===== src/rtl/legv8_pkg.sv =====
// Shared widths, fetch-state encoding and redirect-source encodings for the LEGv8 fetch slice.
package legv8_pkg;

  localparam int ADDR_W  = 64;
  localparam int INSTR_W = 32;

  typedef enum logic [1:0] {
    S_IDLE  = 2'd0,
    S_REQ   = 2'd1,
    S_VALID = 2'd2,
    S_HALT  = 2'd3
  } fetch_state_e;

  localparam logic [1:0] PC_SEL_SEQ   = 2'd0;
  localparam logic [1:0] PC_SEL_CONST = 2'd1;
  localparam logic [1:0] PC_SEL_REG   = 2'd2;
  localparam logic [1:0] PC_SEL_RSVD  = 2'd3;

endpackage


===== src/rtl/legv8_fetch_unit_if.sv =====
// Instruction-memory read channel between the fetch unit (master) and memory (slave).
interface legv8_fetch_unit_if;

  logic                        imem_req;
  logic [legv8_pkg::ADDR_W-1:0]  imem_addr;
  logic                        imem_ack;
  logic [legv8_pkg::INSTR_W-1:0] imem_rdata;

  modport master (output imem_req, output imem_addr, input imem_ack, input imem_rdata);
  modport slave  (input imem_req, input imem_addr, output imem_ack, output imem_rdata);

endinterface


===== src/rtl/legv8_pc_next.sv =====
// Combinational next-PC adder and redirect mux; all arithmetic wraps modulo 2^64.
module legv8_pc_next
  import legv8_pkg::*;
(
  input  logic [ADDR_W-1:0] i_pc,
  input  logic              i_branch_take,
  input  logic [1:0]        i_pc_sel,
  input  logic [ADDR_W-1:0] i_constant,
  input  logic [ADDR_W-1:0] i_reg_target,
  output logic [ADDR_W-1:0] o_next_pc
);

  always_comb begin
    o_next_pc = i_pc + 64'd4;
    if (i_branch_take) begin
      case (i_pc_sel)
        PC_SEL_CONST: o_next_pc = i_pc + i_constant;
        PC_SEL_REG:   o_next_pc = i_reg_target;
        default:      o_next_pc = i_pc + 64'd4;
      endcase
    end
  end

endmodule


===== src/rtl/legv8_fetch_unit.sv =====
// LEGv8 fetch unit: request/ack fetch FSM, registered instruction, next-PC redirect.
// Optional FETCH_MISALIGN_EN: misaligned next PC raises a sticky fault and halts.
module legv8_fetch_unit
  import legv8_pkg::*;
#(
  parameter logic [ADDR_W-1:0] RESET_PC = 64'h0
) (
  input  logic                clock,
  input  logic                reset,
  legv8_fetch_unit_if.master  imem,
  output logic [INSTR_W-1:0]  instruction,
  output logic                instr_valid,
  input  logic                stall,
  input  logic                branch_take,
  input  logic [1:0]          pc_sel,
  input  logic [ADDR_W-1:0]   constant,
  input  logic [ADDR_W-1:0]   reg_target,
  output logic [ADDR_W-1:0]   pc_out,
  output logic [ADDR_W-1:0]   link_addr,
  output logic                misalign_fault
);

  fetch_state_e       r_state;
  logic [ADDR_W-1:0]  r_pc;
  logic [INSTR_W-1:0] r_instr;
  logic               r_valid;
  logic [ADDR_W-1:0]  w_next_raw;
  logic [ADDR_W-1:0]  w_next_pc;
  logic               w_misalign;
  logic               w_consume;

  legv8_pc_next u_pc_next (
    .i_pc          (r_pc),
    .i_branch_take (branch_take),
    .i_pc_sel      (pc_sel),
    .i_constant    (constant),
    .i_reg_target  (reg_target),
    .o_next_pc     (w_next_raw)
  );

  assign w_consume = (r_state == S_VALID) && !stall;

`ifdef FETCH_MISALIGN_EN
  logic r_fault;

  assign w_misalign = |w_next_raw[1:0];
  assign w_next_pc  = w_next_raw;

  always_ff @(posedge clock or negedge reset) begin
    if (!reset)                       r_fault <= 1'b0;
    else if (w_consume && w_misalign) r_fault <= 1'b1;
  end

  assign misalign_fault = r_fault;
`else
  // Low bits are dropped so the PC can never leave word alignment.
  assign w_misalign     = 1'b0;
  assign w_next_pc      = w_next_raw & ~64'h3;
  assign misalign_fault = 1'b0;
`endif

  always_ff @(posedge clock or negedge reset) begin
    if (!reset) begin
      r_state <= S_IDLE;
      r_pc    <= RESET_PC;
      r_instr <= '0;
      r_valid <= 1'b0;
    end else begin
      case (r_state)
        S_IDLE: r_state <= S_REQ;
        S_REQ: begin
          if (imem.imem_ack) begin
            r_instr <= imem.imem_rdata;
            r_valid <= 1'b1;
            r_state <= S_VALID;
          end
        end
        S_VALID: begin
          if (w_consume) begin
            r_valid <= 1'b0;
            if (w_misalign) begin
              r_state <= S_HALT;
            end else begin
              r_pc    <= w_next_pc;
              r_state <= S_REQ;
            end
          end
        end
        default: r_state <= S_HALT;
      endcase
    end
  end

  assign imem.imem_req  = (r_state == S_REQ);
  assign imem.imem_addr = r_pc;
  assign instruction    = r_instr;
  assign instr_valid    = r_valid;
  assign pc_out         = r_pc;
  assign link_addr      = r_pc + 64'd4;

endmodule


===== src/flat_wrapper.sv =====
// flat-port wrapper written by rule: the top's interface ports become plain ports
module legv8_fetch_unit_flat import legv8_pkg::*;
#(
  parameter logic [ADDR_W-1:0] RESET_PC = 64'h0
)
  (clock, reset, instruction, instr_valid, stall, branch_take, pc_sel, constant, reg_target, pc_out, link_addr, misalign_fault, imem_imem_req, imem_imem_addr, imem_imem_ack, imem_imem_rdata);
  legv8_fetch_unit_if imem_i ();
  input  logic clock;
  input  logic reset;
  output logic [INSTR_W-1:0] instruction;
  output logic instr_valid;
  input  logic stall;
  input  logic branch_take;
  input  logic [1:0] pc_sel;
  input  logic [ADDR_W-1:0] constant;
  input  logic [ADDR_W-1:0] reg_target;
  output logic [ADDR_W-1:0] pc_out;
  output logic [ADDR_W-1:0] link_addr;
  output logic misalign_fault;
  output wire logic [$bits(imem_i.imem_req)-1:0] imem_imem_req;
  output wire logic [$bits(imem_i.imem_addr)-1:0] imem_imem_addr;
  input wire logic [$bits(imem_i.imem_ack)-1:0] imem_imem_ack;
  input wire logic [$bits(imem_i.imem_rdata)-1:0] imem_imem_rdata;
  assign imem_imem_req = imem_i.imem_req;
  assign imem_imem_addr = imem_i.imem_addr;
  assign imem_i.imem_ack = imem_imem_ack;
  assign imem_i.imem_rdata = imem_imem_rdata;
  legv8_fetch_unit #(.RESET_PC(RESET_PC)) u_core (.clock(clock), .reset(reset), .imem(imem_i), .instruction(instruction), .instr_valid(instr_valid), .stall(stall), .branch_take(branch_take), .pc_sel(pc_sel), .constant(constant), .reg_target(reg_target), .pc_out(pc_out), .link_addr(link_addr), .misalign_fault(misalign_fault));
endmodule

===== config.mk =====
export PLATFORM = asap7
export DESIGN_NAME = legv8_fetch_unit_flat
export DESIGN_NICKNAME = d
export VERILOG_FILES = /design/src/rtl/legv8_pkg.sv /design/src/rtl/legv8_fetch_unit_if.sv /design/src/rtl/legv8_pc_next.sv /design/src/rtl/legv8_fetch_unit.sv /design/src/flat_wrapper.sv
export SDC_FILE = /design/constraint.sdc
export NUM_CORES = 1
export LEC_CHECK = 0
export ABC_AREA = 1
export ABC_CLOCK_PERIOD_IN_PS = 1135
export BUFFER_PORTS_ARGS = -buffer_cell BUFx4_ASAP7_75t_R
export CAP_MARGIN = 40
export CORE_MARGIN = 1.5
export CORE_UTILIZATION = 30
export CORNER = TC
export CTS_CLUSTER_DIAMETER = 40
export DETAILED_ROUTE_END_ITERATION = 8
export GPL_TIMING_DRIVEN = 0
export PLACE_DENSITY = 0.52
export SLEW_MARGIN = 0
export SYNTH_ARGS = -nofsm -noshare
export SYNTH_HDL_FRONTEND = slang
export SYNTH_HIERARCHICAL = 1
export SYNTH_MINIMUM_KEEP_SIZE = 0
export SYNTH_SLANG_ARGS = --single-unit

===== constraint.sdc =====
# times in ps, capacitances in fF
create_clock -name clock -period 1135 [get_ports clock]
set_input_delay 113.5 -clock clock [delete_from_list [all_inputs] [get_ports clock]]
set_output_delay 113.5 -clock clock [all_outputs]
set_load 3 [all_outputs]

===== asap7_excerpts/config.mk =====
# Excerpt of asap7/config.mk
# A value set with ?= is a default, which the design's own settings replace.
export DONT_USE_CELLS          = *x1p*_ASAP7* *xp*_ASAP7*
export DONT_USE_CELLS          += SDF* ICG*
export PLACE_DENSITY ?= 0.60
export MIN_ROUTING_LAYER       ?= M2
export MIN_CLK_ROUTING_LAYER   ?= M4
export MAX_ROUTING_LAYER       ?= M7

===== asap7_excerpts/tech.lef =====
# Excerpt of asap7/lef/asap7_tech_1x_201209.lef
LAYER M1
  TYPE ROUTING ;
  DIRECTION VERTICAL ;
  PITCH 0.036 ;
  WIDTH 0.018 ;
END M1
LAYER M2
  TYPE ROUTING ;
  DIRECTION HORIZONTAL ;
  WIDTH 0.018 ;
  PITCH 0.045 0.036 ;
END M2
LAYER M3
  TYPE ROUTING ;
  DIRECTION VERTICAL ;
  PITCH 0.036 ;
  WIDTH 0.018 ;
END M3
LAYER M4
  TYPE ROUTING ;
  DIRECTION HORIZONTAL ;
  PITCH 0.048 ;
  WIDTH 0.024 ;
END M4
LAYER M5
  TYPE ROUTING ;
  DIRECTION VERTICAL ;
  PITCH 0.048 ;
  WIDTH 0.024 ;
END M5
LAYER M6
  TYPE ROUTING ;
  DIRECTION HORIZONTAL ;
  PITCH 0.064 ;
  WIDTH 0.032 ;
END M6
LAYER M7
  TYPE ROUTING ;
  DIRECTION VERTICAL ;
  PITCH 0.064 ;
  WIDTH 0.032 ;
  TYPE ROUTING ;
  DIRECTION VERTICAL ;
END M7
# Excerpt of asap7/lef/asap7sc7p5t_28_R_1x_220121a.lef
SITE asap7sc7p5t
  CLASS CORE ;
  SIZE 0.054 BY 0.270 ;
END asap7sc7p5t

===== asap7_excerpts/setRC.tcl =====
# Excerpt of asap7/setRC.tcl
# Resistance in kohm and capacitance in fF, per um of wire. Final timing uses extracted values instead.
set_layer_rc -layer M2 -resistance 4.62311E-02 -capacitance 1.84542E-01
set_layer_rc -layer M3 -resistance 3.63251E-02 -capacitance 1.53955E-01
set_layer_rc -layer M4 -resistance 2.03083E-02 -capacitance 1.89434E-01
set_layer_rc -layer M5 -resistance 1.93005E-02 -capacitance 1.71593E-01
set_layer_rc -layer M6 -resistance 1.18619E-02 -capacitance 1.76146E-01
set_layer_rc -layer M7 -resistance 1.25311E-02 -capacitance 1.47030E-01
set_wire_rc -signal -resistance 3.23151E-02 -capacitance 1.73323E-01
set_wire_rc -clock -resistance 5.13971E-02 -capacitance 1.44549E-01

===== asap7_excerpts/cells.lib =====
/* Excerpt of the cell library that the flow read, with its values unchanged. It holds, for a
   selection of cell families, the type with the most total area after synthesis of run 1. Some
   cells of the worst setup path after layout of run 1 are included. Delay tables are given for some
   arcs of that path, cut to the rows and columns near its slews and loads. The other tables are
   samples, cut to their first index points. All files have the units and conditions of the first.
   Everything else is left out. */
/* asap7/lib/NLDM/asap7sc7p5t_AO_RVT_TT_nldm_211120.lib.gz */
library (asap7sc7p5t_AO_RVT_TT_nldm_211120) {
  delay_model : table_lookup;
  capacitive_load_unit (1,ff);
  leakage_power_unit : "1pW";
  time_unit : "1ps";
  voltage_unit : "1V";
  input_threshold_pct_fall : 50;
  input_threshold_pct_rise : 50;
  nom_temperature : 25;
  nom_voltage : 0.7;
  output_threshold_pct_fall : 50;
  output_threshold_pct_rise : 50;
  slew_lower_threshold_pct_fall : 10;
  slew_lower_threshold_pct_rise : 10;
  slew_upper_threshold_pct_fall : 90;
  slew_upper_threshold_pct_rise : 90;
  operating_conditions (PVT_0P7V_25C) {
    process : 1;
    temperature : 25;
    voltage : 0.7;
  }
  cell (AOI21x1_ASAP7_75t_R) {
    area : 0.11664;
    leakage_power () {
      value : 126.959;
    }
    pin (Y) {
      direction : output;
      function : "(!A1 * !B) + (!A2 * !B)";
      max_capacitance : 23.04;
    }
    pin (A1) {
      direction : input;
      capacitance : 1.11252;
    }
    pin (A2) {
      direction : input;
      capacitance : 0.963289;
    }
    pin (B) {
      direction : input;
      capacitance : 1.13437;
    }
  }
}
/* asap7/lib/NLDM/asap7sc7p5t_INVBUF_RVT_TT_nldm_220122.lib.gz */
library (asap7sc7p5t_INVBUF_RVT_TT_nldm_211120) {
  lu_table_template (delay_template_7x7_x1) {
    variable_1 : input_net_transition;
    variable_2 : total_output_net_capacitance;
  }
  cell (BUFx4_ASAP7_75t_R) {
    area : 0.10206;
    pin (Y) {
      direction : output;
      function : "A";
      max_capacitance : 184.32;
      timing () {
        related_pin : "A";
        timing_sense : positive_unate;
        timing_type : combinational;
        cell_rise (delay_template_7x7_x1) {
          index_1 ("10, 20");
          index_2 ("2.88, 5.76");
          values ( \
            "25.4088, 29.4016", \
            "28.9771, 32.7854" \
          );
        }
      }
    }
    pin (A) {
      direction : input;
      capacitance : 0.538751;
    }
  }
}
/* asap7/lib/NLDM/asap7sc7p5t_OA_RVT_TT_nldm_211120.lib.gz */
library (asap7sc7p5t_OA_RVT_TT_nldm_211120) {
  cell (OAI21x1_ASAP7_75t_R) {
    area : 0.11664;
    leakage_power () {
      value : 140.085;
    }
    pin (Y) {
      direction : output;
      function : "(!A1 * !A2) + (!B)";
      max_capacitance : 46.08;
    }
    pin (A1) {
      direction : input;
      capacitance : 1.1124;
    }
    pin (A2) {
      direction : input;
      capacitance : 0.952497;
    }
    pin (B) {
      direction : input;
      capacitance : 1.25069;
    }
  }
}
/* asap7/lib/NLDM/asap7sc7p5t_SEQ_RVT_TT_nldm_220123.lib */
library (asap7sc7p5t_SEQ_RVT_TT_nldm_220123) {
  power_lut_template (passive_power_template_7x1) {
    variable_1 : input_transition_time;
  }
  cell (DFFASRHQNx1_ASAP7_75t_R) {
    area : 0.37908;
    leakage_power () {
      value : 288.555;
    }
    pin (QN) {
      direction : output;
      function : "IQN";
      max_capacitance : 46.08;
    }
    pin (CLK) {
      direction : input;
      capacitance : 0.462899;
      internal_power () {
        when : "(!D * !RESETN * !SETN * !QN)";
        rise_power (passive_power_template_7x1) {
          index_1 ("5, 10, 20");
          values ( \
            "0.267014, 0.264108, 0.259228" \
          );
        }
      }
    }
    pin (D) {
      direction : input;
      capacitance : 0.561679;
    }
    pin (RESETN) {
      direction : input;
      capacitance : 0.73979;
    }
    pin (SETN) {
      direction : input;
      capacitance : 1.07945;
    }
    ff (IQN,IQNN) {
      clear : "!SETN";
      clocked_on : "CLK";
      next_state : "!D";
      preset : "!RESETN";
    }
  }
}
/* asap7/lib/NLDM/asap7sc7p5t_SIMPLE_RVT_TT_nldm_211120.lib.gz */
library (asap7sc7p5t_SIMPLE_RVT_TT_nldm_211120) {
  lu_table_template (delay_template_7x7_x1) {
    variable_1 : input_net_transition;
    variable_2 : total_output_net_capacitance;
  }
  power_lut_template (power_template_7x7_x1) {
    variable_1 : input_transition_time;
    variable_2 : total_output_net_capacitance;
  }
  cell (AND2x2_ASAP7_75t_R) {
    area : 0.08748;
    pin (Y) {
      direction : output;
      function : "(A * B)";
      max_capacitance : 92.16;
      timing () {
        related_pin : "A";
        timing_sense : positive_unate;
        timing_type : combinational;
        cell_fall (delay_template_7x7_x1) {
          index_1 ("40, 80");
          index_2 ("1.44, 2.88");
          values ( \
            "32.0602, 35.2617", \
            "42.0096, 45.4473" \
          );
        }
      }
    }
    pin (A) {
      direction : input;
      capacitance : 0.483326;
    }
    pin (B) {
      direction : input;
      capacitance : 0.526322;
    }
  }
  cell (NAND2x1_ASAP7_75t_R) {
    area : 0.08748;
    leakage_power () {
      value : 91.2355;
    }
    pin (Y) {
      direction : output;
      function : "(!A) + (!B)";
      max_capacitance : 46.08;
    }
    pin (A) {
      direction : input;
      capacitance : 0.990183;
    }
    pin (B) {
      direction : input;
      capacitance : 0.990331;
    }
  }
  cell (NAND2x2_ASAP7_75t_R) {
    area : 0.1458;
    pin (Y) {
      direction : output;
      function : "(!A) + (!B)";
      max_capacitance : 92.16;
      timing () {
        related_pin : "A";
        timing_sense : negative_unate;
        timing_type : combinational;
        cell_rise (delay_template_7x7_x1) {
          index_1 ("20, 40");
          index_2 ("5.76, 11.52, 23.04");
          values ( \
            "24.5359, 36.0475, 58.9927", \
            "32.0861, 43.7188, 66.3631" \
          );
        }
      }
    }
    pin (A) {
      direction : input;
      capacitance : 1.92205;
    }
    pin (B) {
      direction : input;
      capacitance : 2.03952;
    }
  }
  cell (NOR2x1_ASAP7_75t_R) {
    area : 0.08748;
    leakage_power () {
      value : 82.0628;
    }
    pin (Y) {
      direction : output;
      function : "(!A * !B)";
      max_capacitance : 46.08;
      internal_power () {
        related_pin : "B";
        rise_power (power_template_7x7_x1) {
          index_1 ("5, 10, 20");
          index_2 ("0.72, 1.44");
          values ( \
            "0.228081, 0.232551", \
            "0.22085, 0.227728", \
            "0.215885, 0.21955" \
          );
        }
      }
    }
    pin (A) {
      direction : input;
      capacitance : 1.00136;
    }
    pin (B) {
      direction : input;
      capacitance : 1.01718;
    }
  }
  cell (NOR2x2_ASAP7_75t_R) {
    area : 0.1458;
    pin (Y) {
      direction : output;
      function : "(!A * !B)";
      max_capacitance : 92.16;
      timing () {
        related_pin : "A";
        timing_sense : negative_unate;
        timing_type : combinational;
        cell_fall (delay_template_7x7_x1) {
          index_1 ("20, 40, 80");
          index_2 ("2.88, 5.76, 11.52, 23.04");
          values ( \
            "16.426, 21.2654, 30.7164, 49.3939", \
            "21.9103, 27.9938, 37.7915, 56.8479", \
            "29.2631, 37.7358, 50.7992, 71.1425" \
          );
        }
      }
    }
    pin (A) {
      direction : input;
      capacitance : 1.93079;
    }
    pin (B) {
      direction : input;
      capacitance : 2.05083;
    }
  }
}

=== Use of the excerpt's cells after synthesis of run 1 ===
{| class="wikitable"
|+ Instances and area
! library cell !! count !! total area (sq um)
|-
| NOR2x1 || 421 || 36.829
|-
| DFFASRHQNx1 || 97 || 36.771
|-
| NAND2x1 || 313 || 27.381
|-
| AOI21x1 || 224 || 26.127
|-
| OAI21x1 || 188 || 21.928
|-
| AND2x2 || 92 || 8.048
|-
| NAND2x2 || 55 || 8.019
|-
| NOR2x2 || 41 || 5.978
|-
| types not in the excerpt (40) || 1148 || 109.408
|-
| total || 2579 || 280.490
|}

=== Worst setup path after layout of run 1, arc by arc ===
Loads are pin plus wire capacitance. Wire resistance can move a delay away from a plain table lookup.

* Kind: register -> output
* Launch clock arrival: 60.7 ps

{| class="wikitable"
|+ Arc by arc
! library cell !! pins !! transitions !! wire delay to the input (ps) !! slew at the input (ps) !! fanout !! load capacitance (fF) !! arc delay (ps)
|-
| DFFASRHQNx1 || CLK -> QN || rise -> rise || 0.0 || 22.7 || 5 || 5.51 || 83.5
|-
| NOR2x2 || A -> Y || rise -> fall || 0.4 || 62.8 || 4 || 6.52 || 34.7
|-
| NAND2x2 || A -> Y || fall -> rise || 1.0 || 39.3 || 4 || 6.34 || 32.7
|-
| NOR2x2 || A -> Y || rise -> fall || 0.9 || 39.8 || 5 || 7.83 || 30.8
|-
| NAND2x1 || B -> Y || fall -> rise || 1.9 || 38.6 || 2 || 3.10 || 30.2
|-
| NOR2x2 || A -> Y || rise -> fall || 0.2 || 36.4 || 6 || 8.99 || 31.1
|-
| AND2x2 || A -> Y || fall -> fall || 3.6 || 43.3 || 1 || 2.01 || 34.1
|-
| NOR2x2 || A -> Y || fall -> rise || 0.2 || 12.9 || 1 || 1.24 || 11.1
|-
| BUFx4 || A -> Y || rise -> rise || 0.2 || 16.1 || 1 || 3.13 || 27.8
|}

* Data arrival time: 385.3 ps
* Required time: 1021.5 ps
* Slack: 636.2 ps

==> results by group, run 1 <==
Outcome
  • Status: finished clean

Clock network
  • Clock buffer depth: 2
  • Hold_buf cts: 0
  • Clock Sinks: 97
  • Skew-Pair Late Insertion Delay: 61 ps
  • CTS buffer count: 9
  • Root Buffer Master: BUFx8
  • H-tree depth: 3
  • TritonCTS clock tree: built
  • Post-CTS sizing: 0
  • Postcts setup bufs: 0
  • Worst-path clk slew: 23 ps

Routing
  • DRT Wirelength: 9.77 mm
  • DRT antenna net count: 0
  • DRT iter0 DRCs: 293
  • DRT Pass-1 Iters: 4
  • Vias/cell: 6.93
  • Via count: 23300
  • # DRC: 0
  • Average wire per standard cell: 2.91 um

Layout
  • Final instance count without filler cells: 3360
  • Ant. Diodes: 0
  • Final core utilization: 36.4%
  • Area Overhead vs Synth: 19.9%
  • Final #Nets: 3242
  • Layout cell share with drive strength beyond 1: 32.8%

STA
  • RSZ-0062 raised after global routing: false
  • Final setup viols: 0
  • Minimum clock period: 499 ps
  • Final worst-path cycle share: 43.9%
  • Worst-Margin Slew: 122 ps
  • Setup TNS: 0 ps
  • Final Slew Violations: 0
  • Final Hold Viols: 0
  • Clk_skew: 6.21 ps
  • Max Clk Rate: 2.00 GHz
  • Max-Slew Margin vs Limit: 61.8%

Floorplanning
  • # IOs: 394
  • Core area: 923 um^2
  • Die area: 1120 um^2
  • Site row count: 112
  • DIE HEIGHT: 33.5 um
  • Initial Util: 30.3%
  • DIE WIDTH: 33.5 um

Pwr
  • Maximum VDD drop: 1.29 mV
  • Switching share of power: 54.4%
  • PwrDens: 5860 nW/um^2
  • Sequential group share of total power: 11.4%
  • Logic pwr share: 84.7%
  • Clock power share: 3.9%
  • Internal Power: 0.000895 W
  • Sw Pwr: 0.00107 W
  • Leakage: 248 nW

Yosys
  • Cell Area, Synth: 280 um^2
  • Syn. warnings: 34
  • Avg Cell Area, Syn: 0.109 um^2
  • Mapped Cells: 2572

Setup path
  • Crit path cell chain: NOR2x2, NAND2x2, NOR2x2, NAND2x1, NOR2x2, AND2x2, NOR2x2, BUFx4
  • CP endpoint kind: output port
  • CP max stage delay: 84 ps
  • Buf/Inv on CP: 1
  • Largest delay share family, worst path: simple AND/OR/NAND/NOR gates
  • Worst EP required: 1022 ps
  • Most used cell along the critical path: NOR2x2
  • Kind of critical path: reg -> out
  • Critical Path AT: 385 ps
  • Critical Path Fanout Max: 6
  • Worst path slowest cell: DFFASRHQNx1
  • Startpoint Class: register

Worst hold path
  • Hold crit path type: in -> async

GRT
  • First-pass GRT wire length: 13.5 mm
  • Vias in the first global route: 20700
  • Largest net degree at the start of global routing: 98
  • GR Util All Layers: 10.2%
  • Total grt overflow: 0

Placed design
  • Final GP Congestion: 0.605
  • Buffers on Ports: 383
  • Post-DP HPWL: 8.85 mm
  • DP Cell Count: 3342

Job
  • Max-cap violations: 0
[per-layer routing]
layer  vias to the layer above  global-route usage (%)  wire, um
M4                         233                    2.06       718
M1                        8997                       -         -
M3                        1125                    20.5      4660
M7                           -                       0         0
M2                       12900                    24.5      4030
M5                           0                    2.24       367
M6                           0                       0         0
[state kept, by name (all words and copies together) (netlist names)]
| signal | count |
|---|---|
| u_core/imem.imem_addr | 62 |
| u_core/instruction | 32 |
| u_core/r_state | 2 |
| u_core/instr_valid | 1 |
[stage by stage]
step	worst slack, ps	instance area, um^2	power (W)	hold slack (ps)
finish	636	335	0.00196	55.0
floorplan	719	284	0.00148	55.1
detailed placement	649	332	0.00190	57.6
CTS	629	335	0.00197	57.1
global placement	648	332	0.00189	57.0
global route	616	335	0.00205	51.5
[path summary, 6_finish.rpt]
path	startpoint	end	slack (ps)	cells past startpoint
max	u_core/imem.imem_addr[2]$_DFFE_PN0P_	link_addr[61]	636	8
min	reset	u_core/imem.imem_addr[58]$_DFFE_PN0P_	55	1
max reg2reg	u_core/imem.imem_addr[25]$_DFFE_PN0P_	u_core/imem.imem_addr[46]$_DFFE_PN0P_	654	15
min reg2reg	u_core/instr_valid$_DFFE_PN0P_	u_core/instr_valid$_DFFE_PN0P_	57	1
max in group asynchronous	reset	u_core/instruction[21]$_DFFE_PN0P_	950	3
min in group clock	u_core/instr_valid$_DFFE_PN0P_	u_core/instr_valid$_DFFE_PN0P_	57	1
[power groups by stage]
stage / Sequential (W) / Combinational, W / Clock, W
3_5_place_dp: 0.000228 / 0.00167 / 0
6_report: 0.000225 / 0.00166 / 0.0000767
3_3_place_gp: 0.000228 / 0.00167 / 0
4_1_cts: 0.000225 / 0.00167 / 0.0000778
5_1_grt: 0.000229 / 0.00174 / 0.0000808
2_1_floorplan: 0.000221 / 0.00126 / 0
[cells in the final DEF, fill, tap and decap left out, types with 31 or more instances in the layout]
master       instances
NOR2x2              41
XOR2x2             130
BUFx2              112
AO21x1             132
NAND2x1            313
NAND3x1             52
TIEHIx1             97
AOI21x1            224
NAND2x2             55
INVx1              318
XNOR2x2             45
BUFx3               31
NOR2x1             421
OAI21x1            188
BUFx4              383
AND2x2              92
AND3x1             104
DFFASRHQNx1         97
[layout make-up]
| cell class | count | area, um^2 |
|---|---|---|
| fillers | 5040 | 587 |
| well taps | 281 | 8.19 |
| inverters | 335 | 14.9 |
| clock inverters | 7 | 1.44 |
| clock buffers | 9 | 1.57 |
| tie cells | 108 | 4.72 |
| repair buffers | 385 | 39.8 |
| multi-input cells | 1956 | 212 |
| flip-flops and latches | 97 | 36.8 |
| plain buffers | 182 | 16.1 |
No activity file was read; power rests on OpenSTA's default activity.
==> run 2, diff against run 1 <==
Settings changed: ABC_AREA 1 to 0, ABC_CLOCK_PERIOD_IN_PS 1135 to 420, PLACE_DENSITY 0.52 to 0.55.
Clock period 1135 ps to 420 ps, I/O delays scaled along.
==> results by group, run 2 <==
Clock network
  • Clock Sinks: 97
  • Root Buffer Master: BUFx8
  • CTS buffer count: 9
  • Clock buffer depth: 2
  • Skew-Pair Late Insertion Delay: 59 ps
  • H-tree depth: 3
  • Worst-path clk slew: 23 ps
  • TritonCTS clock tree: built

Worst hold path
  • Worst Hold Depth: 2
  • Hold Crit Start: imem_imem_ack
  • Hold crit path type: in -> reg
  • Hold endpoint: u_core/r_state[1]$_DFFE_PN0P_

Layout
  • Layout cell share with drive strength beyond 1: 60.2%
  • FILL cells: 3493
  • Commonest non-fill, non-tap cell in the layout: BUFx4
  • Final instance count without filler cells: 2610
  • Most frequent cells in the layout: 322 x BUFx4, 216 x AO21x1, 185 x BUFx3
  • Ant. Diodes: 0
  • Max FFs per register: 62
  • Area Overhead vs Synth: 40.3%
  • Final core utilization: 42.3%
  • Final #Nets: 2535

Setup path
  • Startpoint Class: register
  • Number of cells on the worst reg-to-reg path: 12
  • Flop2flop setup slack: -70 ps
  • CP endpoint kind: register
  • Critical Path AT: 530 ps
  • Critical Path Fanout Max: 9
  • R2R Path Start: u_core/imem.imem_addr[12]$_DFFE_PN0P_
  • Kind of critical path: reg -> reg
  • R2r endpoint: u_core/imem.imem_addr[62]$_DFFE_PN0P_
  • Worst EP required: 460 ps

Yosys
  • Mapped Cells: 1675
  • Syn. warnings: 34
  • Cell Area, Synth: 199 um^2
  • Avg Cell Area, Syn: 0.119 um^2

STA
  • Final setup viols: 91
  • RSZ-0062 raised after global routing: true
  • Max Clk Rate: 2.04 GHz
  • Max-Slew Margin vs Limit: 14.0%
  • Worst-Margin Slew: 275 ps
  • Setup TNS: -3009 ps
  • Worst Slack Setup Final: -69.6 ps
  • Minimum clock period: 490 ps
  • Clk_skew: 5.57 ps
  • Final worst-path cycle share: 117%
  • Final Hold Viols: 0
  • Final Slew Violations: 0

Pwr
  • Leakage: 242 nW
  • Maximum VDD drop: 4.87 mV
  • Total Power: 0.00513 W
  • PwrDens: 18300 nW/um^2

Routing
  • DRT iter0 DRCs: 454
  • Average wire per standard cell: 2.85 um
  • DRT antenna net count: 0
  • Vias/cell: 7.38
  • Via count: 19300
  • DRT Pass-1 Iters: 5
  • # DRC: 0
  • DRT Wirelength: 7.45 mm

Outcome
  • Failing checks: setup timing
  • Status: finished, violations left

GRT
  • First-pass GRT wire length: 10.4 mm
  • Vias in the first global route: 16700
  • GR Util All Layers: 10.3%
  • Largest net degree at the start of global routing: 98
  • Total grt overflow: 0

Placed design
  • Buffers on Ports: 374
  • DP Cell Count: 2394
  • Post-DP HPWL: 6.20 mm
  • Post-place setup slack: -149 ps
  • Final GP Congestion: 0.626

Floorplanning
  • DIE WIDTH: 28.8 um
  • Site row count: 95
  • Initial Util: 30.2%
  • Die area: 828 um^2
  • # IOs: 394
  • DIE HEIGHT: 28.8 um
  • Core area: 661 um^2

Job
  • Max-cap violations: 0
run 2: worst max path at each step:
stage / endpoint / slack [ps] / cells after the start / startpoint
global route: u_core/imem.imem_addr[62]$_DFFE_PN0P_ / -75 / 13 / u_core/imem.imem_addr[9]$_DFFE_PN0P_
CTS: u_core/imem.imem_addr[62]$_DFFE_PN0P_ / -74 / 13 / u_core/imem.imem_addr[2]$_DFFE_PN0P_
finish: u_core/imem.imem_addr[62]$_DFFE_PN0P_ / -70 / 12 / u_core/imem.imem_addr[12]$_DFFE_PN0P_
detailed placement: u_core/imem.imem_addr[62]$_DFFE_PN0P_ / -149 / 12 / u_core/imem.imem_addr[12]$_DFFE_PN0P_
floorplan: u_core/imem.imem_addr[62]$_DFFE_PN0P_ / -116 / 13 / u_core/imem.imem_addr[2]$_DFFE_PN0P_
global placement: u_core/imem.imem_addr[62]$_DFFE_PN0P_ / -148 / 12 / u_core/imem.imem_addr[12]$_DFFE_PN0P_
run 2: metrics by stage:
stage / instance area, um^2 / hold WS (ps)
after CTS: 269 / 10.5
final: 280 / 13.0
after floorplan: 205 / 20.8
after detailed placement: 250 / 57.7
after global routing: 280 / 9.76
after global placement: 250 / 57.0
run 2: per-layer routing:
layer  up-vias  global-route usage [%]  routed length [um]
M3        1460                    19.5                3350
M2       10400                    23.8                2890
M7           -                       0                   4
M4         313                    3.03                 750
M1        7100                       -                   -
M5           6                    3.85                 460
M6           4                       0                   0
run 2: report_power, final:
group / total, W / internal (W) / switching, W
clock network: 0.000204 / 0.0000987 / 0.000106
registers: 0.000586 / 0.000479 / 0.000106
logic: 0.00434 / 0.00235 / 0.00199
total: 0.00513 / 0.00293 / 0.00220
run 2: worst max-delay path, cell delays in order, from the launching register on:
cell and delay [ps]:
DFFASRHQNx1 69, INVx2 33, AND5x2 49, AND5x2 38, AND5x2 36, AND5x2 37
AND5x2 37, AND5x2 42, AND5x2 41, XOR2x1 21, AO32x1 26, AO21x2 18
AO21x1 18
run 2: what timing repair did:
action                     in CTS  in global routing
setup buffers                 126                 99
pin swaps                      81                 84
resized for setup             222                 74
hold buffers                    0                  0
setup endpoints to repair      96                 93
run 2: layout make-up:
type / instances / area, um^2 / share of cell area (%)
tie: 109 / 4.77 / 1.71
clock inverter: 5 / 0.744 / 0.266
clock buffer: 11 / 1.95 / 0.699
sequential: 97 / 36.8 / 13.2
tap: 238 / 6.94 / 2.48
multi-input combinational: 1272 / 147 / 52.5
timing repair buffer: 593 / 61.9 / 22.1
inverter: 126 / 6.66 / 2.38
buffer: 159 / 13.2 / 4.72
==> run 3, diff against run 2 <==
Settings changed: ABC_CLOCK_PERIOD_IN_PS 420 to default, PLACE_DENSITY 0.55 to 0.56, SYNTH_HIERARCHICAL 1 to default, SYNTH_MINIMUM_KEEP_SIZE 0 to default.
==> results by group, run 3 <==
Yosys
  • Post-synthesis sequential area ratio: 20.9%
  • Post-synthesis xor/xnor area fraction: 13.9%
  • Cell Area, Synth: 176 um^2
  • Cell variety after synth: 44
  • Most area-consuming cells after synthesis: DFFASRHQNx1 21%, XNOR2x2 11%, AND2x2 6.8%, AO21x1 6.4%, BUFx2 5.0%
  • Area share of the largest cell type after synthesis: 20.9%
  • Syn. warnings: 1
  • Adder-Cell Fraction of Synth Area: 2.36%
  • #FFs+latches synth: 97
  • Commonest cells post-synth: 136 x AND2x2, 133 x INVx1, 129 x AO21x1
  • Most common cell in the netlist: AND2x2
  • Main combinational cell family by area after synthesis: compound AO/OA/AOI/OAI gates
  • Async SR Flop Fraction: 100%
  • Avg Cell Area, Syn: 0.122 um^2
  • Compound-Gate Fraction of Synth Area: 31.7%
  • Simple-gate share of the synthesized area: 22.6%
  • Area leader, netlist: DFFASRHQNx1
  • Mapped Cells: 1444
  • Top FF cell, synth: DFFASRHQNx1

Pwr
  • Leakage: 212 nW
  • Maximum VDD drop: 3.44 mV
  • Switching share of power: 44.1%
  • PwrDens: 15900 nW/um^2
  • Sw Pwr: 0.00168 W
  • Clock power share: 5.7%
  • Internal Power: 0.00213 W
  • Logic pwr share: 79.4%
  • Sequential group share of total power: 14.9%

Floorplanning
  • DIE HEIGHT: 27.2 um
  • Site row count: 89
  • # IOs: 394
  • Die area: 739 um^2
  • DIE WIDTH: 27.2 um
  • Core area: 580 um^2
  • Initial Util: 30.3%

Worst hold path
  • Hold endpoint: u_core.instruction[24]$_DFFE_PN0P_
  • Hold crit path type: in -> reg
  • Worst Hold Depth: 2
  • Hold Crit Start: imem_imem_rdata[24]

Setup path
  • CP endpoint kind: output port
  • R2r endpoint: u_core.imem.imem_addr[62]$_DFFE_PN0P_
  • Largest delay share family, worst path: simple AND/OR/NAND/NOR gates
  • Kind of critical path: reg -> out
  • Worst path slowest cell: DFFASRHQNx1
  • R2R Path Start: u_core.imem.imem_addr[6]$_DFFE_PN0P_
  • Startpoint Class: register
  • Crit path cell chain: OR5x1, OR5x1, OR3x2, OR4x1, OR5x1, OR2x2, OR4x1, NOR2x1, XNOR2x2, BUFx6f
  • CP max stage delay: 70 ps
  • Buf/Inv on CP: 1
  • Critical Path AT: 563 ps
  • Flop2flop setup slack: -175 ps
  • Worst EP required: 378 ps
  • Number of cells on the worst reg-to-reg path: 13
  • Critical Path Fanout Max: 3
  • Crit path launch: u_core.imem.imem_addr[6]$_DFFE_PN0P_
  • Most used cell along the critical path: OR5x1

Routing
  • Average wire per standard cell: 3.25 um
  • DRT iter0 DRCs: 431
  • Via count: 17300
  • DRT antenna net count: 0
  • Vias/cell: 7.81
  • DRT Wirelength: 7.17 mm
  • # DRC: 0
  • DRT Pass-1 Iters: 4

STA
  • RSZ-0062 raised after global routing: true
  • Final Hold Viols: 0
  • Worst Slack Setup Final: -185 ps
  • Minimum clock period: 605 ps
  • Max-Slew Margin vs Limit: 66.8%
  • Final worst-path cycle share: 144%
  • Final setup viols: 100
  • Final Slew Violations: 0
  • Clk_skew: 4.80 ps
  • Max Clk Rate: 1.65 GHz
  • Worst-Margin Slew: 106 ps

Placed design
  • Area after DPL: 225 um^2
  • Post-DP HPWL: 5.73 mm
  • Final GP Congestion: 0.616
  • Buffers on Ports: 381
  • DP Cell Count: 2105

Clock network
  • Clock Sinks: 97
  • Clock buffer depth: 2
  • TritonCTS clock tree: built
  • Skew-Pair Late Insertion Delay: 61 ps
  • Worst-path clk slew: 25 ps
  • H-tree depth: 3
  • CTS buffer count: 9
  • Root Buffer Master: BUFx8

Layout
  • Ant. Diodes: 0
  • Area Overhead vs Synth: 36.4%
  • Final #Nets: 2195
  • Final instance count without filler cells: 2210
  • Commonest non-fill, non-tap cell in the layout: BUFx4
  • Cell area after layout: 240 um^2
  • Layout cell share with drive strength beyond 1: 57.0%
  • Most frequent cells in the layout: 349 x BUFx4, 130 x AND2x2, 124 x AO21x1
  • Max FFs per register: 62

GRT
  • Total grt overflow: 0
  • Vias in the first global route: 15000
  • First-pass GRT wire length: 9.84 mm
  • GR Util All Layers: 11.2%
  • Largest net degree at the start of global routing: 98

Job
  • Max-cap violations: 0

Outcome
  • Status: finished, violations left
  • Failing checks: setup timing
run 3: cell families (layout without fill, tap and decap cells):
logic type / after synthesis / after routing
other cells: 2 / 104
buf+inv: 257 / 743
fa+ha+maj: 31 / 31
flops: 97 / 97
simple gates: 434 / 434
compound gates: 471 / 471
xor+xnor: 152 / 152
run 3: what timing repair did:
action | CTS | global route
endpoints found under the setup margin | 101 | 102
hold buffers | 0 | 2
resized for setup | 69 | 70
hold endpoints to repair | 0 | 2
pin swaps | 53 | 84
setup buffers | 41 | 49
run 3: worst max-delay path by stage:
| stage | slack, ps | to | cells past startpoint |
|---|---|---|---|
| final | -185 | link_addr[63] | 10 |
| after floorplan | -190 | u_core.imem.imem_addr[62]$_DFFE_PN0P_ | 14 |
| after detailed placement | -221 | u_core.imem.imem_addr[62]$_DFFE_PN0P_ | 14 |
| after global routing | -197 | link_addr[63] | 10 |
| after CTS | -213 | link_addr[63] | 13 |
| after global placement | -225 | u_core.imem.imem_addr[62]$_DFFE_PN0P_ | 14 |
run 3: worst reg2reg max path, stage delays in order, from the launching register on:
cell,delay [ps]
DFFASRHQNx1,70
OR5x1,58
OR5x1,57
OR3x2,49
OR4x1,52
OR5x1,61
OR2x2,32
OR4x1,45
BUFx3,26
XNOR2x1,26
BUFx3,26
AO221x1,30
AO21x1,23
OA211x2,35
run 3: area by class of cell:
cell class / count / area (um^2)
buffer: 121 / 8.84
timing repair buffer: 473 / 50.2
clock buffer: 9 / 1.57
clock inverter: 7 / 1.31
tie: 104 / 4.55
inverter: 133 / 6.01
tap: 178 / 5.19
fill: 3087 / 340
sequential: 97 / 36.8
multi-input combinational: 1088 / 125
run 3: metal layers:
layer / track usage [%] / part of all wire (%) / routed length (um)
M7: 0 / 0 / 0
M6: 0 / 0.056 / 4
M5: 3.55 / 4.9 / 351
M4: 5.59 / 13 / 933
M3: 21.2 / 45 / 3240
M2: 24.6 / 37 / 2650
run 3: stage by stage:
stage | util (%) | setup TNS (ps) | setup slack (ps) | total power, W | hold slack [ps]
detailed placement | 38.7 | -6824 | -221 | 0.00341 | 71.3
floorplan | - | -4446 | -190 | 0.00258 | 20.8
global placement | 38.7 | -6821 | -225 | 0.00341 | 70.4
finish | 41.3 | -7686 | -185 | 0.00381 | 4.56
global route | 41.3 | -8723 | -197 | 0.00394 | 0.588
CTS | 40.2 | -7548 | -213 | 0.00371 | 1.23
run 3: power groups by stage:
stage | Sequential, W | Combinational (W) | Clock [W]
after global routing | 0.000576 | 0.00313 | 0.000232
after CTS | 0.000570 | 0.00292 | 0.000223
after global placement | 0.000584 | 0.00282 | 0
final | 0.000568 | 0.00302 | 0.000218
after floorplan | 0.000569 | 0.00201 | 0
after detailed placement | 0.000586 | 0.00283 | 0
